## config.mk

```make
export PLATFORM = ihp-sg13g2
export DESIGN_NAME = appliance_cmd_arbiter_flat
export DESIGN_NICKNAME = d
export VERILOG_FILES = /design/src/rtl/appliance_pkg.sv /design/src/rtl/appliance_cmd_arbiter_if.sv /design/src/rtl/rr_arbiter2.sv /design/src/rtl/appliance_cmd_arbiter.sv /design/src/flat_wrapper.sv
export SDC_FILE = /design/constraint.sdc
export NUM_CORES = 1
export LEC_CHECK = 0
export BUFFER_PORTS_ARGS = -buffer_cell sg13g2_buf_2
export CELL_PAD_IN_SITES_DETAIL_PLACEMENT = 0
export CELL_PAD_IN_SITES_GLOBAL_PLACEMENT = 1
export CORE_ASPECT_RATIO = 1.2
export CORE_UTILIZATION = 30
export CTS_CLUSTER_SIZE = 8
export DETAILED_ROUTE_END_ITERATION = 8
export PLACE_DENSITY_LB_ADDON = 0.1
export RECOVER_POWER = 25
export SKIP_LAST_GASP = 1
export SLEW_MARGIN = 20
export SYNTH_ARGS = -nofsm -noshare
export SYNTH_HDL_FRONTEND = slang
export SYNTH_SLANG_ARGS = --single-unit
export TNS_END_PERCENT = 10
```

## constraint.sdc

```tcl
create_clock -name clk -period 1.1 [get_ports clk]
set_input_delay 0.11 -clock clk [delete_from_list [all_inputs] [get_ports clk]]
set_output_delay 0.11 -clock clk [all_outputs]
set_load 0.01 [all_outputs]
```

## src/rtl/appliance_pkg.sv

```systemverilog
// Shared types for the appliance command arbiter: command layout, device codes, FSM states.
package appliance_pkg;

  localparam int unsigned CMD_W   = 11;
  localparam int unsigned DEV_W   = 2;
  localparam int unsigned FIELD_W = 2;
  localparam int unsigned VALUE_W = 5;
  localparam int unsigned CNT_W   = 4;

  typedef enum logic [DEV_W-1:0] {
    DEV_FRIDGE = 2'd0,
    DEV_AC     = 2'd1,
    DEV_WM     = 2'd2,
    DEV_PARK   = 2'd3
  } dev_type_e;

  // Bit layout, MSB first: dev_type[10:9], dev_num[8], field[7:6], sub[5], value[4:0]
  typedef struct packed {
    logic [DEV_W-1:0]   dev_type;
    logic               dev_num;
    logic [FIELD_W-1:0] field;
    logic               sub;
    logic [VALUE_W-1:0] value;
  } cmd_t;

  typedef enum logic [2:0] {
    ST_IDLE   = 3'd0,
    ST_SETUP  = 3'd1,
    ST_DRIVE  = 3'd2,
    ST_GUARD  = 3'd3,
    ST_REJECT = 3'd4
  } state_e;

endpackage

```

## src/rtl/appliance_cmd_arbiter_if.sv

```systemverilog
// Requester handshake plus appliance control bus; master = command sources, slave = arbiter.
interface appliance_cmd_arbiter_if;
  import appliance_pkg::*;

  logic [1:0]         req_valid;
  logic [1:0]         req_ready;
  cmd_t               req0_cmd;
  cmd_t               req1_cmd;
  logic               bus_s0;
  logic               bus_s1;
  logic               bus_s2;
  logic               bus_s3;
  logic               bus_s4;
  logic               bus_s5;
  logic [VALUE_W-1:0] bus_inp;
  logic               busy;
  logic               done;
  logic               done_id;
  logic               err;

  modport master (
    output req_valid, req0_cmd, req1_cmd,
    input  req_ready, bus_s0, bus_s1, bus_s2, bus_s3, bus_s4, bus_s5, bus_inp,
           busy, done, done_id, err
  );

  modport slave (
    input  req_valid, req0_cmd, req1_cmd,
    output req_ready, bus_s0, bus_s1, bus_s2, bus_s3, bus_s4, bus_s5, bus_inp,
           busy, done, done_id, err
  );
endinterface

```

## src/rtl/rr_arbiter2.sv

```systemverilog
// Two-requester round-robin grant; last_grant starts at 1 so requester 0 wins first after reset.
module rr_arbiter2 (
  input  logic       clk,
  input  logic       rst_n,
  input  logic       enable,
  input  logic [1:0] req_valid,
  output logic [1:0] grant_c,
  output logic       grant_id_c,
  output logic       fire_c
);

  logic last_grant;

  always_comb begin
    grant_c = 2'b00;
    if (enable) begin
      case (req_valid)
        2'b01:   grant_c = 2'b01;
        2'b10:   grant_c = 2'b10;
        2'b11:   grant_c = last_grant ? 2'b01 : 2'b10;
        default: grant_c = 2'b00;
      endcase
    end
    grant_id_c = grant_c[1];
    fire_c     = |(req_valid & grant_c);
  end

  always_ff @(posedge clk) begin
    if (!rst_n)      last_grant <= 1'b1;
    else if (fire_c) last_grant <= grant_id_c;
  end

endmodule

```

## src/rtl/appliance_cmd_arbiter.sv

```systemverilog
// Arbitrates two command sources onto the shared appliance bus as SETUP -> DRIVE -> GUARD,
// keeping the device-type select parked whenever the other lines may change.
module appliance_cmd_arbiter
  import appliance_pkg::*;
#(
  parameter int unsigned      HOLD_CYCLES = 2,
  parameter logic [DEV_W-1:0] PARK_CODE   = 2'b11
) (
  input logic                    clk,
  input logic                    rst_n,
  appliance_cmd_arbiter_if.slave cmd_if
);

  state_e           state, next_state;
  cmd_t             cmd_reg, cmd_next;
  logic [DEV_W-1:0] sel_q, sel_next;
  logic [CNT_W-1:0] cnt, cnt_next;
  logic             busy_q, busy_next;
  logic             done_q, done_next;
  logic             err_q, err_next;
  logic             done_id_q, done_id_next;

  logic             idle_c;
  logic [1:0]       grant_c;
  logic             grant_id_c;
  logic             fire_c;
  cmd_t             sel_cmd_c;

  assign idle_c    = (state == ST_IDLE);
  assign sel_cmd_c = grant_id_c ? cmd_if.req1_cmd : cmd_if.req0_cmd;

  rr_arbiter2 u_arb (
    .clk        (clk),
    .rst_n      (rst_n),
    .enable     (idle_c),
    .req_valid  (cmd_if.req_valid),
    .grant_c    (grant_c),
    .grant_id_c (grant_id_c),
    .fire_c     (fire_c)
  );

  // Next-state and next-output logic; outputs are registered from the next-state view.
  always_comb begin
    next_state   = state;
    cmd_next     = cmd_reg;
    sel_next     = sel_q;
    cnt_next     = cnt;
    done_id_next = done_id_q;
    case (state)
      ST_IDLE: begin
        if (fire_c) begin
          done_id_next = grant_id_c;
          if (sel_cmd_c.dev_type == PARK_CODE) begin
            next_state = ST_REJECT;
          end else begin
            next_state = ST_SETUP;
            cmd_next   = sel_cmd_c;
          end
        end
      end
      ST_SETUP: begin
        next_state = ST_DRIVE;
        cnt_next   = CNT_W'(HOLD_CYCLES - 1);
        sel_next   = cmd_reg.dev_type;
      end
      ST_DRIVE: begin
        if (cnt == '0) begin
          next_state = ST_GUARD;
          sel_next   = PARK_CODE;
        end else begin
          cnt_next = cnt - CNT_W'(1);
        end
      end
      ST_GUARD:  next_state = ST_IDLE;
      ST_REJECT: next_state = ST_IDLE;
      default:   next_state = ST_IDLE;
    endcase
    busy_next = (next_state == ST_SETUP) || (next_state == ST_DRIVE) ||
                (next_state == ST_GUARD);
    done_next = (next_state == ST_GUARD);
    err_next  = (next_state == ST_REJECT);
  end

  always_ff @(posedge clk) begin
    if (!rst_n) begin
      state     <= ST_IDLE;
      cmd_reg   <= '0;
      sel_q     <= PARK_CODE;
      cnt       <= '0;
      busy_q    <= 1'b0;
      done_q    <= 1'b0;
      err_q     <= 1'b0;
      done_id_q <= 1'b0;
    end else begin
      state     <= next_state;
      cmd_reg   <= cmd_next;
      sel_q     <= sel_next;
      cnt       <= cnt_next;
      busy_q    <= busy_next;
      done_q    <= done_next;
      err_q     <= err_next;
      done_id_q <= done_id_next;
    end
  end

  assign cmd_if.req_ready = grant_c;
  assign cmd_if.bus_s0    = sel_q[0];
  assign cmd_if.bus_s1    = sel_q[1];
  assign cmd_if.bus_s2    = cmd_reg.dev_num;
  assign cmd_if.bus_s3    = cmd_reg.field[0];
  assign cmd_if.bus_s4    = cmd_reg.field[1];
  assign cmd_if.bus_s5    = cmd_reg.sub;
  assign cmd_if.bus_inp   = cmd_reg.value;
  assign cmd_if.busy      = busy_q;
  assign cmd_if.done      = done_q;
  assign cmd_if.done_id   = done_id_q;
  assign cmd_if.err       = err_q;

endmodule
```

## src/flat_wrapper.sv

```systemverilog
// flat-port wrapper written by rule: the top's interface ports become plain ports
module appliance_cmd_arbiter_flat import appliance_pkg::*;
#(
  parameter int unsigned      HOLD_CYCLES = 2,
  parameter logic [DEV_W-1:0] PARK_CODE   = 2'b11
)
  (clk, rst_n, cmd_if_req_valid, cmd_if_req0_cmd, cmd_if_req1_cmd, cmd_if_req_ready, cmd_if_bus_s0, cmd_if_bus_s1, cmd_if_bus_s2, cmd_if_bus_s3, cmd_if_bus_s4, cmd_if_bus_s5, cmd_if_bus_inp, cmd_if_busy, cmd_if_done, cmd_if_done_id, cmd_if_err);
  appliance_cmd_arbiter_if cmd_if_i ();
  input logic clk;
  input logic rst_n;
  input wire logic [$bits(cmd_if_i.req_valid)-1:0] cmd_if_req_valid;
  input wire logic [$bits(cmd_if_i.req0_cmd)-1:0] cmd_if_req0_cmd;
  input wire logic [$bits(cmd_if_i.req1_cmd)-1:0] cmd_if_req1_cmd;
  output wire logic [$bits(cmd_if_i.req_ready)-1:0] cmd_if_req_ready;
  output wire logic [$bits(cmd_if_i.bus_s0)-1:0] cmd_if_bus_s0;
  output wire logic [$bits(cmd_if_i.bus_s1)-1:0] cmd_if_bus_s1;
  output wire logic [$bits(cmd_if_i.bus_s2)-1:0] cmd_if_bus_s2;
  output wire logic [$bits(cmd_if_i.bus_s3)-1:0] cmd_if_bus_s3;
  output wire logic [$bits(cmd_if_i.bus_s4)-1:0] cmd_if_bus_s4;
  output wire logic [$bits(cmd_if_i.bus_s5)-1:0] cmd_if_bus_s5;
  output wire logic [$bits(cmd_if_i.bus_inp)-1:0] cmd_if_bus_inp;
  output wire logic [$bits(cmd_if_i.busy)-1:0] cmd_if_busy;
  output wire logic [$bits(cmd_if_i.done)-1:0] cmd_if_done;
  output wire logic [$bits(cmd_if_i.done_id)-1:0] cmd_if_done_id;
  output wire logic [$bits(cmd_if_i.err)-1:0] cmd_if_err;
  assign cmd_if_i.req_valid = cmd_if_req_valid;
  assign cmd_if_i.req0_cmd = cmd_if_req0_cmd;
  assign cmd_if_i.req1_cmd = cmd_if_req1_cmd;
  assign cmd_if_req_ready = cmd_if_i.req_ready;
  assign cmd_if_bus_s0 = cmd_if_i.bus_s0;
  assign cmd_if_bus_s1 = cmd_if_i.bus_s1;
  assign cmd_if_bus_s2 = cmd_if_i.bus_s2;
  assign cmd_if_bus_s3 = cmd_if_i.bus_s3;
  assign cmd_if_bus_s4 = cmd_if_i.bus_s4;
  assign cmd_if_bus_s5 = cmd_if_i.bus_s5;
  assign cmd_if_bus_inp = cmd_if_i.bus_inp;
  assign cmd_if_busy = cmd_if_i.busy;
  assign cmd_if_done = cmd_if_i.done;
  assign cmd_if_done_id = cmd_if_i.done_id;
  assign cmd_if_err = cmd_if_i.err;
  appliance_cmd_arbiter #(.HOLD_CYCLES(HOLD_CYCLES), .PARK_CODE(PARK_CODE)) u_core (.clk(clk), .rst_n(rst_n), .cmd_if(cmd_if_i));
endmodule
```

==> results.py, run 1 <==
metrics = {
    "pwr": {
        "power_switching_share": 0.2328,
        "switching_power_mw": 0.5550,
        "p_seq_frac": 0.590,
        "leakagePower_nw": 265.9,
        "internal_power_mw": 1.828,
        "p_comb_frac": 0.257,
        "power_frac_clock": 0.153,
        "p_per_area_mw_per_mm2": 769.6,
        "vdd_ir_drop_max_mv": 9.256,
    },
    "clocking": {
        "clock_path_buffers": 2,
        "clock_latency_ns": 0.19,
        "root_buffer": "buf_4",
        "clock_sinks": 24,
        "cts_buffers": 5,
        "h-tree-depth": 2,
        "cts_tree": "done",
        "clkTransAtPathRegs_ns": 0.05,
    },
    "cells_and_area": {
        "synthToLayoutAreaGrowth_pct": 35.26,
        "antenna_cells": 0,
        "drive_gt1_frac": 0.2522,
        "fin_nets": 258,
        "largest_register_ffs": 5,
    },
    "die": {
        "dieArea_mm2": 0.01500,
        "initial_utilization": 0.3187,
        "rows": 24,
        "design.core.area_mm2": 0.007185,
        "die_w_um": 114.8,
        "die_y_um": 130.7,
        "num_io_pins": 43,
        "taps": 0,
    },
    "logic_synthesis": {
        "netlist.area_leader.share": 0.5136,
        "synth_seq_cells": 24,
        "synth_top_area_cell": "dfrbpq_1",
        "netlist_top_cells_area": "dfrbpq_1, a221oi_1, nand2_1",
        "synthesis.area_mm2": 0.002290,
        "postSynthAreaPerCell_um2": 15.90,
        "synth_common_cells": "dfrbpq_1, inv_1, nand2_1, nor2_1, a221oi_1",
        "ys.flop_type": "dfrbpq_1",
        "synth_most_common_cell": "dfrbpq_1",
        "yosys_warnings": 1,
        "netlist_instances": 144,
        "yosysSeqAreaShare": 0.5136,
        "synth_cell_types": 27,
    },
    "global_routing": {
        "grt_pass1_wl_mm": 7.963,
        "use_metal4": 0,
        "metal2_usage": 0.1273,
        "grt_pass1_vias": 1270,
        "grt_max_degree": 9,
        "metal3_usage": 0.07355,
        "grt_antenna_before_repair": 0,
        "grt.busiest_layer": "Metal2",
        "grt.total_usage": 0.04905,
        "grt_overflow": 0,
    },
    "timing": {
        "tightest_slew_ns": 0.2410,
        "relSlewSlack": 0.9039,
        "setup_viol": 0,
        "setup_tns_ns": 0,
        "fin_crit_sh": 0.9912,
        "drv_fanout": 0,
        "whs_ns": 0.08927,
        "finalHoldViolations": 0,
        "fin_crit_ns": 1.090,
        "maxSlewViolCount": 0,
        "clock.fmax_mhz": 917.2,
        "worst_slack_ns": 0.009688,
        "clock_skew_ns": 0.004310,
        "rsz0062_at_grt": "yes",
    },
    "setup_path": {
        "r2r_slack_ns": 0.01,
        "cp_data_required_time_ns": 0.99,
        "r2r_start": "u_core.state[1]",
        "crit_fanout": 5,
        "worstSetupEndpointType": "output pin",
        "r2r_end": "u_core.cmd_if.bus_inp[3]",
        "criticalPathCategory": "register to output pin",
        "critPathArrivalTime_ns": 0.98,
        "cp-start-kind": "register",
        "r2r_cells": 7,
    },
    "routing": {
        "detail_route.vias_per_cell": 5.183,
        "wl_per_cell_um": 22.19,
        "dr.pass1.iters": 4,
        "wirelength_mm": 5.104,
        "ant_nets": 0,
        "drcViolationCount": 0,
        "dr.first_iter.drc_count": 42,
        "vias": 1192,
    },
    "flow_run": {
        "cap_viol_max_count": 0,
    },
    "placed_design": {
        "gp_congestion": 0.5063,
        "port_buffers": 42,
        "hpwl_mm": 4.073,
        "place_ws_ns": -0.01918,
    },
    "run_status": {
        "status": "completed",
    },
    "min_path": {
        "min_path_type": "primary input to register",
        "min_path_cells": 3,
        "min_to": "u_core.cmd_if.bus_inp[0]",
        "min_from": "cmd_if_req1_cmd[0]",
    },
}
==> critical path, stage by stage, from the launching register on <==
cell and delay [ns]:
dfrbpq_2 0.20, nor3_2 0.14, buf_1 0.10, nand3_1 0.19, inv_1 0.06, buf_2 0.09
==> layout make-up <==
cell class                 count  area, µm²
clock buffer                   5      72.58
fill                         475       4088
sequential                    24       1181
tie                           24      174.2
timing repair buffer          71      676.8
inverter                      16      88.91
multi-input combinational     90      903.6
==> logic make-up (layout without fill, tap and decap cells) <==
| kind of cell | Yosys count | in the layout | share of synthesized area |
|---|---|---|---|
| other | 1 | 24 | 0.003170 |
| AO/OA/AOI/OAI | 31 | 31 | 0.1568 |
| AND/OR/NAND/NOR | 58 | 58 | 0.2251 |
| buffers and inverters | 29 | 92 | 0.09273 |
| multiplexers | 1 | 1 | 0.008718 |
| flip-flops | 24 | 24 | 0.5136 |
==> cell usage in the layout (no fill, tap or decap), drive strengths merged, types with 2 or more instances in the layout <==
master / instances
or2: 3
nand2b: 3
nor3: 6
o21ai: 7
and3: 2
nand4: 4
and2: 4
a221oi: 11
a22oi: 10
and4: 2
buf: 76
nor2: 12
nand3: 4
a21oi: 3
tiehi: 24
inv: 16
nand2: 15
dfrbpq: 24
==> worst max-delay path by stage <==
| stage | start | end | slack, ns | depth (start not counted) |
|---|---|---|---|---|
| finish | u_core.state[1] | cmd_if_req_ready[0] | 0.01 | 5 |
| CTS | u_core.cmd_if.err | cmd_if_req_ready[1] | -0.009 | 6 |
| global placement | u_core.state[1] | u_core.cmd_if.bus_s2 | 0.03 | 4 |
| floorplan | u_core.state[1] | u_core.cmd_if.bus_inp[1] | 0.1 | 5 |
| global route | u_core.state[0] | u_core.cmd_if.bus_inp[4] | -0.08 | 7 |
| detailed placement | u_core.state[1] | u_core.cmd_if.bus_s3 | -0.02 | 4 |
==> metrics by stage <==
| stage | utilization | instances | total power [mW] | instance area, µm² |
|---|---|---|---|---|
| final | 0.4311 | 230 | 2.383 | 3097 |
| after global placement | 0.4051 | 215 | 1.982 | 2910 |
| after global routing | 0.4311 | 230 | 2.519 | 3097 |
| after floorplan | - | 167 | 1.756 | 2457 |
| after detailed placement | 0.4051 | 215 | 1.988 | 2910 |
| after CTS | 0.4250 | 229 | 2.379 | 3054 |
==> repair_timing <==
action                     in CTS  in global routing
hold endpoints to repair        0                  0
setup buffers                   9                  2
gates cloned                    0                  0
gates resized for setup         2                  6
pin swaps                       2                  4
setup endpoints to repair       7                 13
hold buffers                    0                  0
==> layer usage <==
metal | up-vias | wire, µm
Metal1 | 668 | -
Metal2 | 514 | 3050
Metal3 | 10 | 2010
Metal4 | 0 | 43
Metal5 | - | 0
==> power by group through the flow <==
stage,clock network [mW],registers [mW],logic [mW]
floorplan,0,1.43,0.328
global placement,0,1.42,0.567
detailed placement,0,1.42,0.570
CTS,0.377,1.40,0.600
global route,0.412,1.42,0.692
finish,0.365,1.41,0.613
Power figures use the tool's default switching activity.
==> run 2, diff against run 1 <==
PLACE_DENSITY = 0.73   (was default)
PLACE_DENSITY_LB_ADDON = default   (was 0.1)
==> results.py, run 2 (synthesis gave the netlist of run 1 again) <==
metrics = {
    "timing": {
        "finalHoldViolations": 0,
        "setup_viol": 0,
        "rsz0062_at_grt": "yes",
        "clock_skew_ns": 0.005561,
        "drv_fanout": 0,
        "fin_crit_sh": 0.9812,
        "tightest_slew_ns": 0.2550,
        "clock.fmax_mhz": 926.5,
        "fin_crit_ns": 1.079,
        "relSlewSlack": 0.8983,
        "whs_ns": 0.09053,
        "maxSlewViolCount": 0,
    },
    "cells_and_area": {
        "layout_common_cells": "buf_2, dfrbpq_1, tiehi, buf_1",
        "synthToLayoutAreaGrowth_pct": 29.56,
        "antenna_cells": 0,
        "fin_nets": 251,
        "drive_gt1_frac": 0.2242,
        "layout_commonest_cell": "buf_2",
        "largest_register_ffs": 5,
        "utilization": 0.4129,
    },
    "routing": {
        "wl_per_cell_um": 21.74,
        "metal4_length_um": 43,
        "detail_route.vias_per_cell": 5.229,
        "vias": 1166,
        "dr.pass1.iters": 4,
        "wl_metal2_mm": 3.055,
        "wl_metal3_mm": 1.748,
        "drcViolationCount": 0,
        "wirelength_mm": 4.847,
        "ant_nets": 0,
        "dr.first_iter.drc_count": 59,
    },
    "setup_path": {
        "r2r_slack_ns": 0.02,
        "worstSetupEndpointType": "register",
        "cp_data_required_time_ns": 1.18,
        "critPathArrivalTime_ns": 1.16,
        "criticalPathCategory": "register to register",
        "cp-start-kind": "register",
        "r2r_end": "u_core.cmd_if.bus_inp[1]",
        "r2r_start": "u_core.cmd_if.err",
        "r2r_cells": 6,
        "crit_fanout": 5,
    },
    "die": {
        "die_y_um": 130.7,
        "initial_utilization": 0.3187,
        "die_w_um": 114.8,
        "design.core.area_mm2": 0.007185,
        "num_io_pins": 43,
        "dieArea_mm2": 0.01500,
        "taps": 0,
        "rows": 24,
    },
    "pwr": {
        "switching_power_mw": 0.5336,
        "p_seq_frac": 0.607,
        "p_comb_frac": 0.236,
        "power_frac_clock": 0.157,
        "p_per_area_mw_per_mm2": 778.0,
        "vdd_ir_drop_max_mv": 6.487,
        "power_switching_share": 0.2312,
        "internal_power_mw": 1.774,
        "leakagePower_nw": 270.3,
    },
    "min_path": {
        "min_from": "cmd_if_req1_cmd[7]",
        "min_to": "u_core.cmd_if.bus_s4",
        "min_path_type": "primary input to register",
        "min_path_cells": 3,
    },
    "global_routing": {
        "grt_max_degree": 9,
        "grt_pass1_vias": 1162,
        "grt_overflow": 0,
        "grt_antenna_before_repair": 0,
        "grt.total_usage": 0.04741,
        "grt_pass1_wl_mm": 7.509,
    },
    "clocking": {
        "clock_sinks": 24,
        "clkTransAtPathRegs_ns": 0.05,
        "clock_latency_ns": 0.20,
        "postCtsHoldBufs": 0,
        "cts_buffers": 5,
        "cts_tree": "done",
        "h-tree-depth": 2,
        "root_buffer": "buf_4",
        "clock_path_buffers": 2,
    },
    "run_status": {
        "status": "completed",
    },
    "placed_design": {
        "port_buffers": 42,
        "hpwl_mm": 3.939,
        "gp_congestion": 0.5044,
    },
    "flow_run": {
        "cap_viol_max_count": 0,
    },
}
## run 2: final cells by class
cell class	count	area (µm²)
flip-flops and latches	24	1176
inverters	16	88.91
multi-input cells	90	894.5
fillers	479	4218
repair buffers	64	560.7
clock buffers	5	72.58
tie cells	24	174.2
## run 2: worst max path at each step
stage          slack [ns]         startpoint                        to
2_1_floorplan         0.1    u_core.state[1]  u_core.cmd_if.bus_inp[1]
3_5_place_dp        -0.03    u_core.state[0]      u_core.cmd_if.bus_s5
3_3_place_gp         0.03    u_core.state[0]      u_core.cmd_if.bus_s3
4_1_cts             -0.01    u_core.state[0]       cmd_if_req_ready[1]
5_1_grt             -0.10    u_core.state[1]           u_core.sel_q[0]
6_report             0.02  u_core.cmd_if.err  u_core.cmd_if.bus_inp[1]
## run 2: metrics by stage
step                      setup slack, ns  cell area, µm²  power, mW  cells  setup TNS, ns
final                             0.02072            2967      2.308    223              0
after global placement            0.03272            2852      1.955    211              0
after floorplan                   0.09817            2457      1.756    167              0
after CTS                        -0.01352            2947      2.322    219       -0.01352
after detailed placement         -0.02572            2852      1.957    211       -0.08648
after global routing              -0.1047            2967      2.440    223         -1.231
## run 2: timing repair
| action | CTS | global route |
|---|---|---|
| gates resized for setup | 0 | 0 |
| pin swaps | 2 | 4 |
| setup buffers | 3 | 4 |
| setup endpoints to repair | 9 | 16 |
| hold endpoints to repair | 0 | 0 |
## run 2: power groups by stage
stage	Clock (mW)	Combinational (mW)	Sequential (mW)
after CTS	0.373	0.546	1.40
after global routing	0.412	0.617	1.41
after detailed placement	0	0.538	1.42
final	0.362	0.546	1.40
after global placement	0	0.539	1.42
after floorplan	0	0.328	1.43
## run 2: worst max-delay path: stages, from the launching register on
cell and delay [ns]:
dfrbpq_1 0.20, nor3_2 0.16, nand3_1 0.16, buf_1 0.11, buf_1 0.11, a221oi_1 0.16, nor3_1 0.07
## run 2: layer usage
| layer | vias up | track usage | share of wire |
|---|---|---|---|
| Metal2 | 494 | 0.1309 | 0.63 |
| Metal5 | - | 0 | 0 |
| Metal1 | 656 | - | - |
| Metal3 | 16 | 0.06464 | 0.36 |
| Metal4 | 0 | 0 | 0.0089 |
